<file path="src/rtl/mem_arbiter.sv">
// -----------------------------------------------------------------------------
// mem_arbiter
//
// Shares one fixed-latency main-memory port between the instruction cache
// (port 0) and the data cache (port 1). Only one transaction is in progress
// at a time.
//
// Transaction flow:
//   IDLE  -> ISSUE : a request is sampled and latched
//   ISSUE -> IDLE  : store, completes in the ISSUE cycle
//   ISSUE -> WAIT  : line read
//   WAIT  -> IDLE  : response or timeout
//
// Reads are issued as a single-cycle mem_req_o pulse. This puts exactly one
// valid token into the memory's delay pipeline. When the response comes
// back, it is routed to the port that was granted.
//
// Arbitration is round-robin when both ports request together.
//
// After reset the FSM spends DATA_TRANSFER_TIME cycles in DRAIN. The memory
// pipeline is not reset, so a read token that was in flight when reset hit
// can still pop out. Any such token arrives during DRAIN and is discarded.
//
// A read that gets no response within TIMEOUT_CYCLES WAIT cycles completes
// with zero data and sets the sticky err_o flag.
//
// Ports:
//   clk, reset             clock, synchronous active-high reset
//   req_i[p]               request from port p, held until done_o[p]
//   store_i[p]             1 = store, 0 = line read
//   store_word_i[p]        1 = word store, 0 = byte store (data in [7:0])
//   addr_i[p], wdata_i[p]  request address / store data
//   done_o[p]              one-cycle completion pulse for port p
//   rdata_o                read line, valid with a read done_o, else 0
//   err_o                  sticky read-timeout flag
//   mem_*_o                request side of the memory port
//   mem_fill_data_i        memory read line
//   mem_response_valid_i   memory read response strobe
// -----------------------------------------------------------------------------
module mem_arbiter #(
   parameter int ADDRESS_WIDTH      = 32,
   parameter int FILL_DATA_WIDTH    = 128,
   parameter int STORE_DATA_WIDTH   = 32,
   parameter int DATA_TRANSFER_TIME = 5,
   parameter int TIMEOUT_CYCLES     = 16
) (
   input  logic                        clk,
   input  logic                        reset,
   input  logic [1:0]                  req_i,
   input  logic [1:0]                  store_i,
   input  logic [1:0]                  store_word_i,
   input  logic [ADDRESS_WIDTH-1:0]    addr_i [2],
   input  logic [STORE_DATA_WIDTH-1:0] wdata_i [2],
   output logic [1:0]                  done_o,
   output logic [FILL_DATA_WIDTH-1:0]  rdata_o,
   output logic                        err_o,
   output logic                        mem_req_o,
   output logic                        mem_store_o,
   output logic                        mem_store_word_o,
   output logic [ADDRESS_WIDTH-1:0]    mem_addr_o,
   output logic [STORE_DATA_WIDTH-1:0] mem_wdata_o,
   input  logic [FILL_DATA_WIDTH-1:0]  mem_fill_data_i,
   input  logic                        mem_response_valid_i
);

   localparam int DW = $clog2(DATA_TRANSFER_TIME + 1);
   localparam int TW = $clog2(TIMEOUT_CYCLES + 1);

   typedef enum logic [1:0] {
      S_DRAIN,
      S_IDLE,
      S_ISSUE,
      S_WAIT
   } state_t;

   state_t                      state_reg;
   logic [DW-1:0]               drain_cnt_reg;
   logic [TW-1:0]               timeout_cnt_reg;
   logic                        last_grant_reg;
   logic                        grant_reg;
   logic                        store_reg;
   logic                        store_word_reg;
   logic [ADDRESS_WIDTH-1:0]    addr_reg;
   logic [STORE_DATA_WIDTH-1:0] wdata_reg;
   logic                        mem_req_reg;
   logic                        store_done_reg;
   logic                        err_reg;

   logic                        win_next;
   logic                        resp_hit;
   logic                        timeout_hit;
   logic                        read_done;
   logic                        any_done;

   // Arbitration on the requests sampled this cycle.
   // When both ports request, the port that was not served last time wins.
   always_comb begin
      win_next = 1'b0;
      unique case (req_i)
         2'b01:   win_next = 1'b0;
         2'b10:   win_next = 1'b1;
         2'b11:   win_next = ~last_grant_reg;
         default: win_next = 1'b0;
      endcase
   end

   // Memory responses only count while a read is outstanding.
   assign resp_hit = (state_reg == S_WAIT) && mem_response_valid_i;

   // timeout_cnt_reg holds the number of WAIT cycles already completed.
   // The timeout therefore fires in the TIMEOUT_CYCLES-th WAIT cycle if no
   // response has been seen. A response arriving in that same cycle takes
   // priority over the timeout.
   assign timeout_hit = (state_reg == S_WAIT) && !mem_response_valid_i &&
                        (timeout_cnt_reg == TW'(TIMEOUT_CYCLES - 1));

   assign read_done = resp_hit || timeout_hit;
   assign any_done  = store_done_reg || read_done;

   // Response data passes straight through in the response cycle.
   // It is zero in every other cycle, including a timed-out read.
   assign rdata_o = resp_hit ? mem_fill_data_i : '0;

   // Completion is steered to the latched grant, so at most one bit is high.
   generate
      for (genvar gi = 0; gi < 2; gi++) begin : g_done
         assign done_o[gi] = any_done && (grant_reg == 1'(gi));
      end
   endgenerate

   // The memory control signals come from the latched request.
   // The memory only acts on them while mem_req_o is high (the ISSUE cycle).
   assign mem_req_o        = mem_req_reg;
   assign mem_store_o      = store_reg;
   assign mem_store_word_o = store_word_reg;
   assign mem_addr_o       = addr_reg;
   assign mem_wdata_o      = wdata_reg;
   assign err_o            = err_reg;

   always_ff @(posedge clk) begin
      if (reset) begin
         state_reg       <= S_DRAIN;
         drain_cnt_reg   <= DW'(DATA_TRANSFER_TIME);
         timeout_cnt_reg <= '0;
         last_grant_reg  <= 1'b0;
         grant_reg       <= 1'b0;
         store_reg       <= 1'b0;
         store_word_reg  <= 1'b0;
         addr_reg        <= '0;
         wdata_reg       <= '0;
         mem_req_reg     <= 1'b0;
         store_done_reg  <= 1'b0;
         err_reg         <= 1'b0;
      end else begin
         // Request and store completion are single-cycle pulses.
         // Both are owned by the ISSUE cycle.
         mem_req_reg    <= 1'b0;
         store_done_reg <= 1'b0;

         unique case (state_reg)
            S_DRAIN: begin
               // Stay here long enough for any pre-reset read token to leave
               // the memory pipeline. Its response is ignored.
               drain_cnt_reg <= drain_cnt_reg - 1'b1;
               if (drain_cnt_reg <= DW'(1)) begin
                  state_reg <= S_IDLE;
               end
            end

            S_IDLE: begin
               if (|req_i) begin
                  grant_reg      <= win_next;
                  last_grant_reg <= win_next;
                  store_reg      <= store_i[win_next];
                  store_word_reg <= store_word_i[win_next];
                  addr_reg       <= addr_i[win_next];
                  wdata_reg      <= wdata_i[win_next];
                  mem_req_reg    <= 1'b1;
                  // A store commits at the end of ISSUE, so its done pulse
                  // is raised in the ISSUE cycle itself.
                  store_done_reg <= store_i[win_next];
                  state_reg      <= S_ISSUE;
               end
            end

            S_ISSUE: begin
               if (store_reg) begin
                  state_reg <= S_IDLE;
               end else begin
                  timeout_cnt_reg <= '0;
                  state_reg       <= S_WAIT;
               end
            end

            S_WAIT: begin
               if (mem_response_valid_i) begin
                  state_reg <= S_IDLE;
               end else if (timeout_hit) begin
                  err_reg   <= 1'b1;
                  state_reg <= S_IDLE;
               end else begin
                  timeout_cnt_reg <= timeout_cnt_reg + 1'b1;
               end
            end

            default: state_reg <= S_DRAIN;
         endcase
      end
   end

endmodule

</file>
<file path="config.mk">
export PLATFORM = asap7
export DESIGN_NAME = mem_arbiter
export DESIGN_NICKNAME = d
export VERILOG_FILES = /design/src/rtl/mem_arbiter.sv
export SDC_FILE = /design/constraint.sdc
export NUM_CORES = 1
export LEC_CHECK = 0
export ABC_AREA = 1
export BUFFER_PORTS_ARGS = -buffer_cell BUFx2_ASAP7_75t_R
export CAP_MARGIN = 20
export CORE_AREA = 1 1 15 15.2
export CORNER = WC
export DETAILED_ROUTE_END_ITERATION = 16
export DIE_AREA = 0 0 16 16.2
export GPL_TIMING_DRIVEN = 0
export PLACE_DENSITY = 0.8
export SLEW_MARGIN = 30
export SYNTH_ARGS = -nofsm -noshare
export SYNTH_HDL_FRONTEND = slang
export SYNTH_SLANG_ARGS = --single-unit
</file>
<file path="constraint.sdc">
# times in ps, capacitances in fF
create_clock -name clk -period 620 [get_ports clk]
set_input_delay 124 -clock clk [delete_from_list [all_inputs] [get_ports clk]]
set_output_delay 124 -clock clk [all_outputs]
set_load 2 [all_outputs]
</file>
<file path="asap7_excerpts/config.mk">
# Some lines of asap7/config.mk
# The design's config.mk overrides what is set with ?=.
export DONT_USE_CELLS          = *x1p*_ASAP7* *xp*_ASAP7*
export DONT_USE_CELLS          += SDF* ICG*
export MIN_ROUTING_LAYER       ?= M2
export MIN_CLK_ROUTING_LAYER   ?= M4
export MAX_ROUTING_LAYER       ?= M7
</file>
<file path="asap7_excerpts/tech.lef">
# Some lines of asap7/lef/asap7_tech_1x_201209.lef
LAYER M1
  TYPE ROUTING ;
  DIRECTION VERTICAL ;
  PITCH 0.036 ;
  WIDTH 0.018 ;
END M1
LAYER M2
  TYPE ROUTING ;
  DIRECTION HORIZONTAL ;
  WIDTH 0.018 ;
  PITCH 0.045 0.036 ;
END M2
LAYER M3
  TYPE ROUTING ;
  DIRECTION VERTICAL ;
  PITCH 0.036 ;
  WIDTH 0.018 ;
END M3
LAYER M4
  TYPE ROUTING ;
  DIRECTION HORIZONTAL ;
  PITCH 0.048 ;
  WIDTH 0.024 ;
END M4
LAYER M5
  TYPE ROUTING ;
  DIRECTION VERTICAL ;
  PITCH 0.048 ;
  WIDTH 0.024 ;
END M5
LAYER M6
  TYPE ROUTING ;
  DIRECTION HORIZONTAL ;
  PITCH 0.064 ;
  WIDTH 0.032 ;
END M6
LAYER M7
  TYPE ROUTING ;
  DIRECTION VERTICAL ;
  PITCH 0.064 ;
  WIDTH 0.032 ;
  TYPE ROUTING ;
  DIRECTION VERTICAL ;
END M7
# Some lines of asap7/lef/asap7sc7p5t_28_R_1x_220121a.lef
SITE asap7sc7p5t
  CLASS CORE ;
  SIZE 0.054 BY 0.270 ;
END asap7sc7p5t
</file>
<file path="asap7_excerpts/setRC.tcl">
# Some lines of asap7/setRC.tcl
# Resistance in kohm and capacitance in fF, per um of wire. Final timing uses extracted values instead.
set_layer_rc -layer M2 -resistance 4.62311E-02 -capacitance 1.84542E-01
set_layer_rc -layer M3 -resistance 3.63251E-02 -capacitance 1.53955E-01
set_layer_rc -layer M4 -resistance 2.03083E-02 -capacitance 1.89434E-01
set_layer_rc -layer M5 -resistance 1.93005E-02 -capacitance 1.71593E-01
set_layer_rc -layer M6 -resistance 1.18619E-02 -capacitance 1.76146E-01
set_layer_rc -layer M7 -resistance 1.25311E-02 -capacitance 1.47030E-01
set_wire_rc -signal -resistance 3.23151E-02 -capacitance 1.73323E-01
set_wire_rc -clock -resistance 5.13971E-02 -capacitance 1.44549E-01
</file>
<file path="asap7_excerpts/cells.lib">
/* Excerpt of the cell library that the flow read, with its values unchanged. Cells: for some kinds
   of gate, the type with the most instances after synthesis (run 1). It also covers part of the
   worst setup path after layout (run 1). Delay tables are given for some arcs of that path, cut to
   the rows and columns near its slews and loads. All files have the units and conditions of the
   first. Everything else is left out. */
/* asap7/lib/NLDM/asap7sc7p5t_INVBUF_RVT_SS_nldm_220122.lib.gz */
library (asap7sc7p5t_INVBUF_RVT_SS_nldm_211120) {
  delay_model : table_lookup;
  capacitive_load_unit (1,ff);
  leakage_power_unit : "1pW";
  time_unit : "1ps";
  voltage_unit : "1V";
  nom_temperature : 100;
  nom_voltage : 0.63;
  operating_conditions (PVT_0P63V_100C) {
    process : 1;
    temperature : 100;
    voltage : 0.63;
  }
  lu_table_template (delay_template_7x7_x1) {
    variable_1 : input_net_transition;
    variable_2 : total_output_net_capacitance;
  }
  cell (BUFx2_ASAP7_75t_R) {
    area : 0.0729;
    pin (Y) {
      direction : output;
      function : "A";
      timing () {
        related_pin : "A";
        timing_sense : positive_unate;
        timing_type : combinational;
        cell_rise (delay_template_7x7_x1) {
          index_1 ("20, 40, 80");
          index_2 ("1.44, 2.88, 5.76, 11.52");
          values ( \
            "29.897, 35.1704, 44.8399, 63.53", \
            "36.702, 41.9959, 51.6744, 70.2806", \
            "46.8935, 52.3365, 62.1418, 80.8792" \
          );
        }
      }
    }
    pin (A) {
      direction : input;
      capacitance : 0.5065;
    }
  }
  cell (BUFx6f_ASAP7_75t_R) {
    area : 0.1458;
    pin (Y) {
      direction : output;
      function : "A";
      timing () {
        related_pin : "A";
        timing_sense : positive_unate;
        timing_type : combinational;
        cell_fall (delay_template_7x7_x1) {
          index_1 ("20, 40");
          index_2 ("5.76, 11.52");
          values ( \
            "32.1925, 37.8381", \
            "39.0962, 44.7122" \
          );
        }
      }
    }
    pin (A) {
      direction : input;
      capacitance : 1.11924;
    }
  }
  cell (INVx1_ASAP7_75t_R) {
    area : 0.04374;
    leakage_power () {
      value : 707.158;
    }
    pin (Y) {
      direction : output;
      function : "!A";
    }
    pin (A) {
      direction : input;
      capacitance : 0.578766;
    }
  }
}
/* asap7/lib/NLDM/asap7sc7p5t_OA_RVT_SS_nldm_211120.lib.gz */
library (asap7sc7p5t_OA_RVT_SS_nldm_211120) {
  cell (OAI21x1_ASAP7_75t_R) {
    area : 0.11664;
    leakage_power () {
      value : 1909.21;
    }
    pin (Y) {
      direction : output;
      function : "(!A1 * !A2) + (!B)";
    }
    pin (A1) {
      direction : input;
      capacitance : 1.02824;
    }
    pin (A2) {
      direction : input;
      capacitance : 0.874367;
    }
    pin (B) {
      direction : input;
      capacitance : 1.16756;
    }
  }
}
/* asap7/lib/NLDM/asap7sc7p5t_SEQ_RVT_SS_nldm_220123.lib */
library (asap7sc7p5t_SEQ_RVT_SS_nldm_220123) {
  lu_table_template (delay_template_7x7) {
    variable_1 : input_net_transition;
    variable_2 : total_output_net_capacitance;
  }
  cell (DFFHQNx1_ASAP7_75t_R) {
    area : 0.2916;
    leakage_power () {
      value : 3148.24;
    }
    pin (QN) {
      direction : output;
      function : "IQN";
      timing () {
        related_pin : "CLK";
        timing_sense : non_unate;
        timing_type : rising_edge;
        cell_fall (delay_template_7x7) {
          index_1 ("20, 40, 80");
          index_2 ("0.72, 1.44, 2.88");
          values ( \
            "74.375, 82.6789, 95.7604", \
            "81.2066, 89.5065, 102.591", \
            "91.8459, 100.137, 113.216" \
          );
        }
      }
    }
    pin (CLK) {
      direction : input;
      capacitance : 0.446638;
    }
    pin (D) {
      direction : input;
      capacitance : 0.524726;
    }
    ff (IQN,IQNN) {
      clocked_on : "CLK";
      next_state : "!D";
    }
  }
}
/* asap7/lib/NLDM/asap7sc7p5t_SIMPLE_RVT_SS_nldm_211120.lib.gz */
library (asap7sc7p5t_SIMPLE_RVT_SS_nldm_211120) {
  lu_table_template (delay_template_7x7_x1) {
    variable_1 : input_net_transition;
    variable_2 : total_output_net_capacitance;
  }
  cell (AND3x1_ASAP7_75t_R) {
    area : 0.08748;
    leakage_power () {
      value : 1507.8;
    }
    pin (Y) {
      direction : output;
      function : "(A * B * C)";
      timing () {
        related_pin : "A";
        timing_sense : positive_unate;
        timing_type : combinational;
        cell_rise (delay_template_7x7_x1) {
          index_1 ("20, 40, 80");
          index_2 ("0.72, 1.44, 2.88, 5.76");
          values ( \
            "36.3848, 42.2546, 52.4902, 71.4648", \
            "42.2451, 48.0964, 58.3239, 77.2968", \
            "51.2541, 57.2655, 67.7861, 86.8712" \
          );
        }
      }
    }
    pin (A) {
      direction : input;
      capacitance : 0.548668;
    }
    pin (B) {
      direction : input;
      capacitance : 0.511133;
    }
    pin (C) {
      direction : input;
      capacitance : 0.510343;
    }
  }
  cell (NOR2x1_ASAP7_75t_R) {
    area : 0.08748;
    pin (Y) {
      direction : output;
      function : "(!A * !B)";
      timing () {
        related_pin : "A";
        timing_sense : negative_unate;
        timing_type : combinational;
        cell_rise (delay_template_7x7_x1) {
          index_1 ("10, 20");
          index_2 ("2.88, 5.76");
          values ( \
            "29.4979, 47.8339", \
            "32.4145, 50.7577" \
          );
        }
      }
    }
    pin (A) {
      direction : input;
      capacitance : 0.940205;
    }
    pin (B) {
      direction : input;
      capacitance : 0.955654;
    }
  }
}
</file>
* After elaboration in Yosys (flattened, before gate mapping) *
Cells that the tools add are included.

word-level totals
  word-level logic and storage cells = 73
  input bits = 265
  register bits after elaboration = 80

cells by class
  multiplexer cells = 23
  add/subtract/negate cells = 2
  $lt $le $gt $ge = 3
  reduce and logical (&&, ||, !) cells = 17
  equal/unequal tests = 12
  bitwise logic cells = 5

operator list
  operator                                                   count
  two-way mux 32 bit                                         6
  two-way mux 128 bit                                        1
  two-way mux 5 bit                                          3
  two-way mux 2 bit                                          5
  != test 2 bit (second input constant)                      5
  case mux 5 bit (2 select lines)                            1
  == test 2 bit (second input constant)                      4
  case mux 2 bit (4 select lines)                            1
  AND reduction 3 bit                                        2
  adder 5 x 1 -> 5 bit (second input constant)               1
  == test 5 x 4 -> 1 bit (second input constant)             1
  logical AND 1 bit                                          5
  two-way mux 1 bit                                          5
  NOT 1 bit                                                  4
  AND reduction 4 bit                                        1
  OR reduction 2 bit                                         2
  <= comparator 3 x 1 -> 1 bit (second input constant)       1
  != test 3 bit (second input constant)                      1
  OR reduction 3 bit                                         1
  subtractor 3 x 1 -> 3 bit (second input constant)          1
  == test 2 x 1 -> 1 bit (second input constant)             1
  greater-or-equal comparator 2 bit (second input constant)  1
  zero test 2 bit                                            1
  logical OR 1 bit                                           2
  6 further kinds                                            6

* Depth between registers and ports, before layout *
Gate-level depths: netlist (run 1).

  word-level depth = 6
  mapped depth = 9

* Worst setup path after synthesis (run 1) *
Ideal clock, no wire load.

  kind = reg2out
  start = register state_reg[0]
  end = output rdata_o[100]
  data required time = 496.0 ps
  slack = 190.9 ps
  arrival time = 305.1 ps
  stages on the path, launching flop included = 5
  cells stage by stage = DFFHQNx1 -> NOR2x1 -> BUFx2 -> BUFx2 -> AND3x1

on the way
  longest elaborated chain between the ends = 3

RTL lines
  item                      line  source
  start: declaration        76    state_t state_reg;
  start signal: assignment  142   state_reg <= S_DRAIN;
  start signal: assignment  166   state_reg <= S_IDLE;
  start signal: assignment  182   state_reg <= S_ISSUE;
  == test 2 bit             108   assign resp_hit = (state_reg == S_WAIT) && mem_response_valid_i;
  logical AND 1 bit         108
  two-way mux 128 bit       122   assign rdata_o = resp_hit ? mem_fill_data_i : '0;
  end: declaration          55    output logic [FILL_DATA_WIDTH-1:0] rdata_o,

Every way passes these cells.

* Final worst setup path (run 1) *
  start = register state_reg[1]
  end = output rdata_o[71]

Same word-level chain as after synthesis.

* Cells and area after synthesis (run 1), for the excerpt's cell types *
instances and area
  cell                           count  area of all instances (um2)
  OAI21x1                        134    15.630
  AND3x1                         129    11.285
  INVx1                          82     3.587
  DFFHQNx1                       80     23.328
  NOR2x1                         75     6.561
  BUFx2                          37     2.697
  BUFx6f                         5      0.729
  types not in the excerpt (20)  135    14.507
  all cells                      677    78.324

* Slew, load and delay along the final worst setup path (run 1) *
Loads are pin plus wire capacitance. Wire resistance can move a delay away from a plain table lookup.

start of the path
  kind = reg2out
  clock arrival at the launching flip-flop = 91.3 ps

arcs
  cell      pins       edge in and out  input wire delay (ps)  input slew (ps)  fanout  load capacitance (fF)  cell delay (ps)
  DFFHQNx1  CLK -> QN  rise -> fall     0.0                    36.0             1       1.31                   86.6
  BUFx6f    A -> Y     fall -> fall     0.1                    38.1             5       6.52                   39.0
  NOR2x1    A -> Y     fall -> rise     0.4                    19.2             5       3.62                   36.7
  BUFx2     A -> Y     rise -> rise     0.4                    70.1             10      7.16                   63.3
  BUFx2     A -> Y     rise -> rise     1.9                    60.0             10      6.56                   59.3
  AND3x1    A -> Y     rise -> rise     0.3                    54.2             1       1.63                   52.6
  BUFx2     A -> Y     rise -> rise     0.4                    33.5             1       2.26                   37.4

end of the path
  arrival time = 469.9 ps
  data required time = 496.0 ps
  slack = 26.1 ps

==> results of run 1 <==
==> cell usage in the layout (no fill, tap or decap), drive strengths merged, types with 3 or more instances in the layout <==
master / n
AND2: 5
AND3: 129
AO21: 3
AOI21: 12
BUF: 534
DFFHQN: 80
INV: 90
NAND2: 78
NAND3: 5
NOR2: 77
OA21: 3
OAI21: 134
==> stage by stage <==
stage | cells | hold WS, ps | setup WS, ps
final | 1261 | 56.5 | 26.1
after global routing | 1261 | 49.6 | 7.02
after CTS | 1258 | 55.5 | 10.7
after detailed placement | 1243 | 81.9 | 116
after global placement | 1243 | 79.6 | 122
after floorplan | 677 | 76.9 | 191
==> per-layer routing <==
layer,routed length (um),global-route usage [%]
M2,869,23.0
M3,1250,25.5
M4,454,8.53
M5,209,5.01
M6,0,0
M7,0,0
==> worst reg2reg max path, stage delays in order (launching register included) <==
cell and delay [ps]:
DFFHQNx1 113, NOR2x2 48, NAND2x1 43, OAI21x1 59
NAND2x1 58, NAND2x1 24, AOI21x1 20
==> cell type report <==
cell class	count	share of cell area, %
clock buffers	10	0.850
well taps	104	2.60
flip-flops and latches	80	20.0
repair buffers	465	29.1
multi-input cells	453	38.9
inverters	85	3.22
clock inverters	5	0.350
plain buffers	59	5.04
==> report_power, final <==
part,leakage [nW],total (mW),internal [mW],switching (mW)
Clock,22.2,0.0685,0.0249,0.0436
Combinational,1510,0.192,0.0810,0.110
Sequential,207,0.173,0.164,0.00827
==> Yosys cell counts (all sizes together) <==
library cell and count:
AOI211 1, NOR2 77, BUF 59, AOI21 12, AO21 3, OR4 1, OA21 3, AND2 5
OR3 1, AO22 1, XNOR2 1, DFFHQN 80, AND4 1, NOR3 1, AND3 129, INV 85
NAND3 5, NAND2 78, OAI21 134
==> cells by family after synthesis <==
logic type                after synthesis  share of synthesized area [%]
and+or+nand+nor                       298                           34.8
xor gates and xnor gates                1                          0.205
DFF                                    80                           29.8
AOI/OAI and AO/OA                     154                           22.9
buffers and inverters                 144                           12.3
==> final timing paths <==
kind                                    startpoint                  to  slack, ps  cells past startpoint
worst max-delay path                  state_reg[1]         rdata_o[71]         26                      6
worst min-delay path                    addr_i[57]      mem_addr_o[25]         57                      3
worst max register to register  timeout_cnt_reg[0]  timeout_cnt_reg[2]        238                      6
worst min register to register               err_o               err_o         81                      1
==> timing repair <==
item	CTS	global route
resized for setup	0	0
endpoints found under the setup margin	0	31
setup buffers	0	3
==> metrics.txt, run 1 <==
gr ovfl total=0; highest clock rate=1680 MHz; dominant cell type by area after synthesis=DFFHQNx1; largest cells by area after synthesis=DFFHQNx1 30%, OAI21x1 20%, AND3x1 14%; final core utilization=59.6%; HP Class=input port to flop; Synth top area share=29.8%; Worst slew margin=56.0%; clock latency at the later pin of the worst-skew pair=95 ps; die area=259 um2; Ys Warns=1; Pwr Total=0.433 mW; Detail Route Antenna Nets=0; register clock-pin slew on the reported worst setup and hold paths=42 ps; share of cells above drive strength 1=48.7%; period utilisation layout=95.8%; drc violations=0; Die Ht=16.2 um; Worst Path Required=496 ps; number of placement rows=52; IO Port Bufs=462; area post-placement=115 um2; final net count=1,418; TNS Setup=0 ps; detail-routed net length per standard cell=2.21 um; FF/Latch Area=23.3 um2; H-tree levels=3; max cap viols=0; Crit. End Element=output port; Leakage Power=1740 nW; highest fanout seen on the critical path=10; hold bufs inserted after CTS=0; All-Layer GR Usage=12.6%; CP most frequent cell=BUFx2; vias in the first global route=7,662; multi-input logic area=45.4 um2; CTS Buf Count=9; Initial Utilization=40.0%; vias=7,976; cell-by-cell trace of the critical path=BUFx6f, NOR2x1, BUFx2, BUFx2, AND3x1, BUFx2; status=finished clean; Sink Count=80; Mapped Area=78.3 um2; Setup Viol. Count Final=0; register bit count reported by yosys=80; Final Hold Fails=0; startpoint class of the critical path=flop; IO Count=463; CTS tree=done; slowest cell delay on critical path=87 ps; first-pass GRT wire length=4120 um; Pwr Density=3710 nW/um2; CTS root buf=BUFx4; # fillers=1,170; Crit Path Class=flop to output port; Die W=16 um; largest net degree at the start of global routing=14; Slowest cell on crit path=DFFHQNx1; Mapped Cells=677; routed vias/inst=6.33; Starting DRT DRC Count=76; crit path DAT=470 ps; RSZ-0062 raised after global routing=no; clk_skew=8.18 ps; Post-Syn Nets=942; Worst-Margin Slew=141 ps; gpl congestion=0.608; count of different cell masters after synthesis=27; Post-Layout Inst Area=117 um2; Max Slew Vio Count=0; Bufs and invs on worst path=4; Total Routed Length=2790 um; maximum buffer depth of the clock tree=2; Worst path top cell family by delay=buffers and inverters; fin crit period=594 ps; Syn Area/Cell=0.116 um2; CORE AREA=196 um2; maximum vdd drop=0.00160 V; sequential fraction of the synthesis area=29.8%; Area Overhead vs Synth=48.9%; DP Wirelength=2410 um; 1st-pass router iterations=4; Ant. Diodes=0
Note: power is estimated with default switching activity, not from simulation.
==> run 2, diff against run 1 <==
- MAX_ROUTING_LAYER: default -> M5
==> run 2 against run 1 <==
Against the previous run: maximum frequency up 0.53%; combinational power barely moved; sequential cell count did not move; hold slack better by 0.93 ps; sequential power is essentially flat; power about the same.
==> metrics.txt, run 2 (same netlist as run 1, synthesis figures left out) <==
clock latency at the later pin of the worst-skew pair=94 ps; status=finished clean; drc violations=0; DP Wirelength=2410 um; R2R depth=8; CTS Buf Count=9; # fillers=1,170; vias=7,970; Area Overhead vs Synth=48.9%; CP most frequent cell=BUFx2; most common cell after layout, fill and taps aside=BUFx2; RSZ-0062 raised after global routing=no; R2R Path Start=state_reg[0]; H-tree levels=3; die area=259 um2; Sink Count=80; detail-routed net length per standard cell=2.22 um; Detail Route Antenna Nets=0; IO Port Bufs=462; Cells on Worst Hold Path=3; Pwr Density=3710 nW/um2; CTS tree=done; gr ovfl total=0; Fin Hold WS=57.5 ps; clk_skew=7.12 ps; routed vias/inst=6.32; post-cts resize count=0; HP Class=input port to flop; CTS root buf=BUFx4; period utilisation layout=95.3%; slowest cell delay on critical path=87 ps; startpoint class of the critical path=flop; cell-by-cell trace of the critical path=BUFx6f, NOR2x1, BUFx2, BUFx2, AND3x1, BUFx2; vias in the first global route=7,641; maximum buffer depth of the clock tree=2; largest net degree at the start of global routing=14; Max Slew Vio Count=0; Crit Path Class=flop to output port; Setup Viol. Count Final=0; Leakage Power=1740 nW; Final Hold Fails=0; TNS Setup=0 ps; Ant. Diodes=0; FF/Latch Area=23.3 um2; Worst slew margin=55.7%; r2r endpoint=mem_addr_o[21]; maximum vdd drop=0.00160 V; highest clock rate=1690 MHz; highest fanout seen on the critical path=10; IO Count=463; commonest non-fill, non-tap cells in the layout=503 x BUFx2, 134 x OAI21x1, 129 x AND3x1, 82 x INVx1, 80 x DFFHQNx1; CORE AREA=196 um2; register clock-pin slew on the reported worst setup and hold paths=41 ps; max cap viols=0; Slowest cell on crit path=DFFHQNx1; share of cells above drive strength 1=48.7%; Starting DRT DRC Count=71; number of placement rows=52; multi-input logic area=45.4 um2; Total Routed Length=2790 um; Die Ht=16.2 um; fin crit period=591 ps; hold bufs inserted after CTS=0; first-pass GRT wire length=4120 um; Worst Path Required=496 ps; r2r setup slk=236 ps; Min-Delay Endpoint=mem_addr_o[14]; Crit. End Element=output port; Die W=16 um; 1st-pass router iterations=4; final net count=1,418; crit path DAT=467 ps; gpl congestion=0.673; Worst-Margin Slew=142 ps; min-delay src=addr_i[46]; Initial Utilization=40.0%; All-Layer GR Usage=16.5%
run 2: cell counts in the layout (fill, tap and decap cells not counted):
No cell type changed its count.
run 2: worst max path at each step:
stage                             from           end  slack, ps  cells past startpoint
after floorplan           state_reg[0]  rdata_o[100]        191                      4
after detailed placement  state_reg[0]   rdata_o[76]        116                      5
final                     state_reg[1]   rdata_o[69]         29                      6
after global placement    state_reg[0]   rdata_o[68]        122                      5
after global routing      state_reg[1]   rdata_o[83]          7                      6
after CTS                 state_reg[0]   rdata_o[76]         11                      5
run 2: worst max-delay path, delay by kind of cell (launching register included):
family | cells | cell delay, ps
buffers and inverters | 4 | 197
and+or+nand+nor | 2 | 88
DFF | 1 | 87
run 2: cell type report:
type                    instances  share of cell area [%]
plain buffers                  59                    5.04
repair buffers                465                    29.1
clock buffers                  10                   0.850
flip-flops and latches         80                    20.0
multi-input cells             453                    38.9
clock inverters                 5                   0.350
well taps                     104                    2.60
inverters                      85                    3.22
run 2: per-layer routing:
metal	vias to the layer above	global-route usage, %	routed length (um)
M6	0	-	0
M1	3137	-	-
M5	0	5.15	215
M7	-	-	0
M3	693	25.3	1250
M4	247	7.92	426
M2	3893	23.7	898
run 2: repair_timing:
item,CTS,global route
setup buffers,0,3
setup endpoints to repair,0,31
hold endpoints to repair,0,0
run 2: stage by stage:
stage          setup slack, ps  instance area (um2)  utilization (%)  std cells  power (mW)
2_1_floorplan              191                 78.3                -        677       0.307
3_3_place_gp               122                  115             58.8       1243       0.367
3_5_place_dp               116                  115             58.8       1243       0.369
4_1_cts                   10.6                  116             59.5       1258       0.433
5_1_grt                   7.07                  117             59.6       1261       0.448
6_report                  29.2                  117             59.6       1261       0.433
run 2: report_power, final:
group | switching (mW) | internal, mW | leakage, nW
logic | 0.110 | 0.0810 | 1510
registers | 0.00825 | 0.164 | 207
clock network | 0.0437 | 0.0249 | 22.2
total | 0.161 | 0.270 | 1740
==> run 3, diff against run 2 <==
- CORE_AREA: 1 1 15 15.2 -> 1 1 15.1 15.3
- DIE_AREA: 0 0 16 16.2 -> 0 0 16.1 16.3
- PLACE_DENSITY: 0.8 -> 0.79
- clock period: 620 -> 610 ps (I/O delays scaled with it)
==> run 3 against run 2 <==
Against the previous run: hold slack lost 2.2 ps; worst setup slack lost 2.9 ps; sequential power is essentially flat; global-route usage shrank 0.57 points; first-iteration DRC count grew 150%; critical path depth is the same.
==> metrics.txt, run 3 (same netlist as run 1, synthesis figures left out) <==
Leakage Power=1750 nW; All-Layer GR Usage=15.9%; detail-routed net length per standard cell=2.18 um; Starting DRT DRC Count=174; Final Hold Fails=0; Worst slew margin=55.7%; most common cell after layout, fill and taps aside=BUFx2; wire length on M2=889 um; commonest non-fill, non-tap cells in the layout=503 x BUFx2, 134 x OAI21x1, 129 x AND3x1, 82 x INVx1, 80 x DFFHQNx1; clk_skew=6.72 ps; crit path DAT=462 ps; CTS root buf=BUFx4; Initial Utilization=39.7%; Ant. Diodes=0; share of cells above drive strength 1=48.7%; register clock-pin slew on the reported worst setup and hold paths=41 ps; maximum buffer depth of the clock tree=2; CTS tree=done; Max Slew Vio Count=0; Crit Path Class=flop to output port; final net count=1,418; post-cts resize count=0; IO Port Bufs=462; H-tree levels=3; highest fanout seen on the critical path=10; 1st-pass router iterations=4; drc violations=0; Slowest cell on crit path=DFFHQNx1; Area Overhead vs Synth=49.6%; Crit. End Element=output port; routed vias/inst=6.23; maximum vdd drop=0.00141 V; Bufs and invs on worst path=4; IO Count=463; fin crit period=584 ps; cell-by-cell trace of the critical path=BUFx6f, NOR2x1, BUFx2, BUFx2, AND3x1, BUFx2; Worst-Margin Slew=142 ps; status=finished clean; WL M3=1180 um; routed wl M4=438 um; vias in the first global route=7,482; clock latency at the later pin of the worst-skew pair=93 ps; Die Ht=16.3 um; Pwr Density=3900 nW/um2; Fin Hold WS=55.3 ps; Total Routed Length=2750 um; hold bufs inserted after CTS=0; CORE AREA=197 um2; DP Wirelength=2370 um; startpoint class of the critical path=flop; TNS Setup=0 ps; gpl congestion=0.676; Post-CTS Setup Repair Bufs=0; CP most frequent cell=BUFx2; number of placement rows=52; slowest cell delay on critical path=85 ps; highest clock rate=1710 MHz; Worst Path Required=488 ps; HP Class=input port to flop; first-pass GRT wire length=4030 um; Die W=16.1 um; gr ovfl total=0; Worst path top cell family by delay=buffers and inverters; Setup Viol. Count Final=0; CTS Buf Count=9; Detail Route Antenna Nets=0; die area=262 um2; period utilisation layout=95.7%; vias=7,862; Pwr Total=0.456 mW; largest net degree at the start of global routing=14; max cap viols=0; Sink Count=80; RSZ-0062 raised after global routing=no
==> run 3: cell types whose count changed in the layout (fill, tap and decap cells not counted), sizes merged <==
cell / change
BUF: +2
INV: -2
==> run 3: worst paths after layout <==
| path | startpoint | end | slack (ps) | depth (start not counted) |
|---|---|---|---|---|
| min reg2reg | err_o | err_o | 80 | 1 |
| max reg2reg | grant_reg | mem_addr_o[27] | 225 | 6 |
| max | state_reg[1] | rdata_o[77] | 26 | 6 |
| min | addr_i[56] | mem_addr_o[24] | 55 | 3 |
==> run 3: report_power, final <==
| part | switching [mW] | internal, mW | total [mW] |
|---|---|---|---|
| Clock | 0.0435 | 0.0424 | 0.0859 |
| Sequential | 0.00835 | 0.167 | 0.175 |
| Combinational | 0.111 | 0.0823 | 0.195 |
| Total | 0.163 | 0.291 | 0.456 |
==> run 3: layout make-up <==
class	instances	area, um2
timing repair buffer	465	33.9
sequential	80	23.3
inverter	85	3.76
fill	1127	80.0
multi-input combinational	453	45.4
buffer	59	5.88
tap	104	3.03
clock buffer	12	1.63
clock inverter	3	0.262
==> run 3: worst min-delay path, cell delays in order <==
cell and delay (ps):
BUFx2 24, NOR2x1 17, OAI21x1 13
==> run 3: per-layer routing <==
layer	track usage (%)	part of all wire (%)	vias to the layer above
M4	8.15	16	232
M7	-	0	-
M1	-	-	3137
M5	6.15	8.9	0
M3	22.8	43	624
M2	23.3	32	3869
M6	-	0	0
==> run 3: metrics by stage <==
stage                     setup slack [ps]  utilization (%)  cell area, um2  instances
after floorplan                        183                -            78.3        677
after global placement                 121             58.4             115       1243
after detailed placement               120             58.4             115       1243
after CTS                             11.2             59.3             117       1258
after global routing                  2.02             59.4             117       1261
final                                 26.3             59.4             117       1261
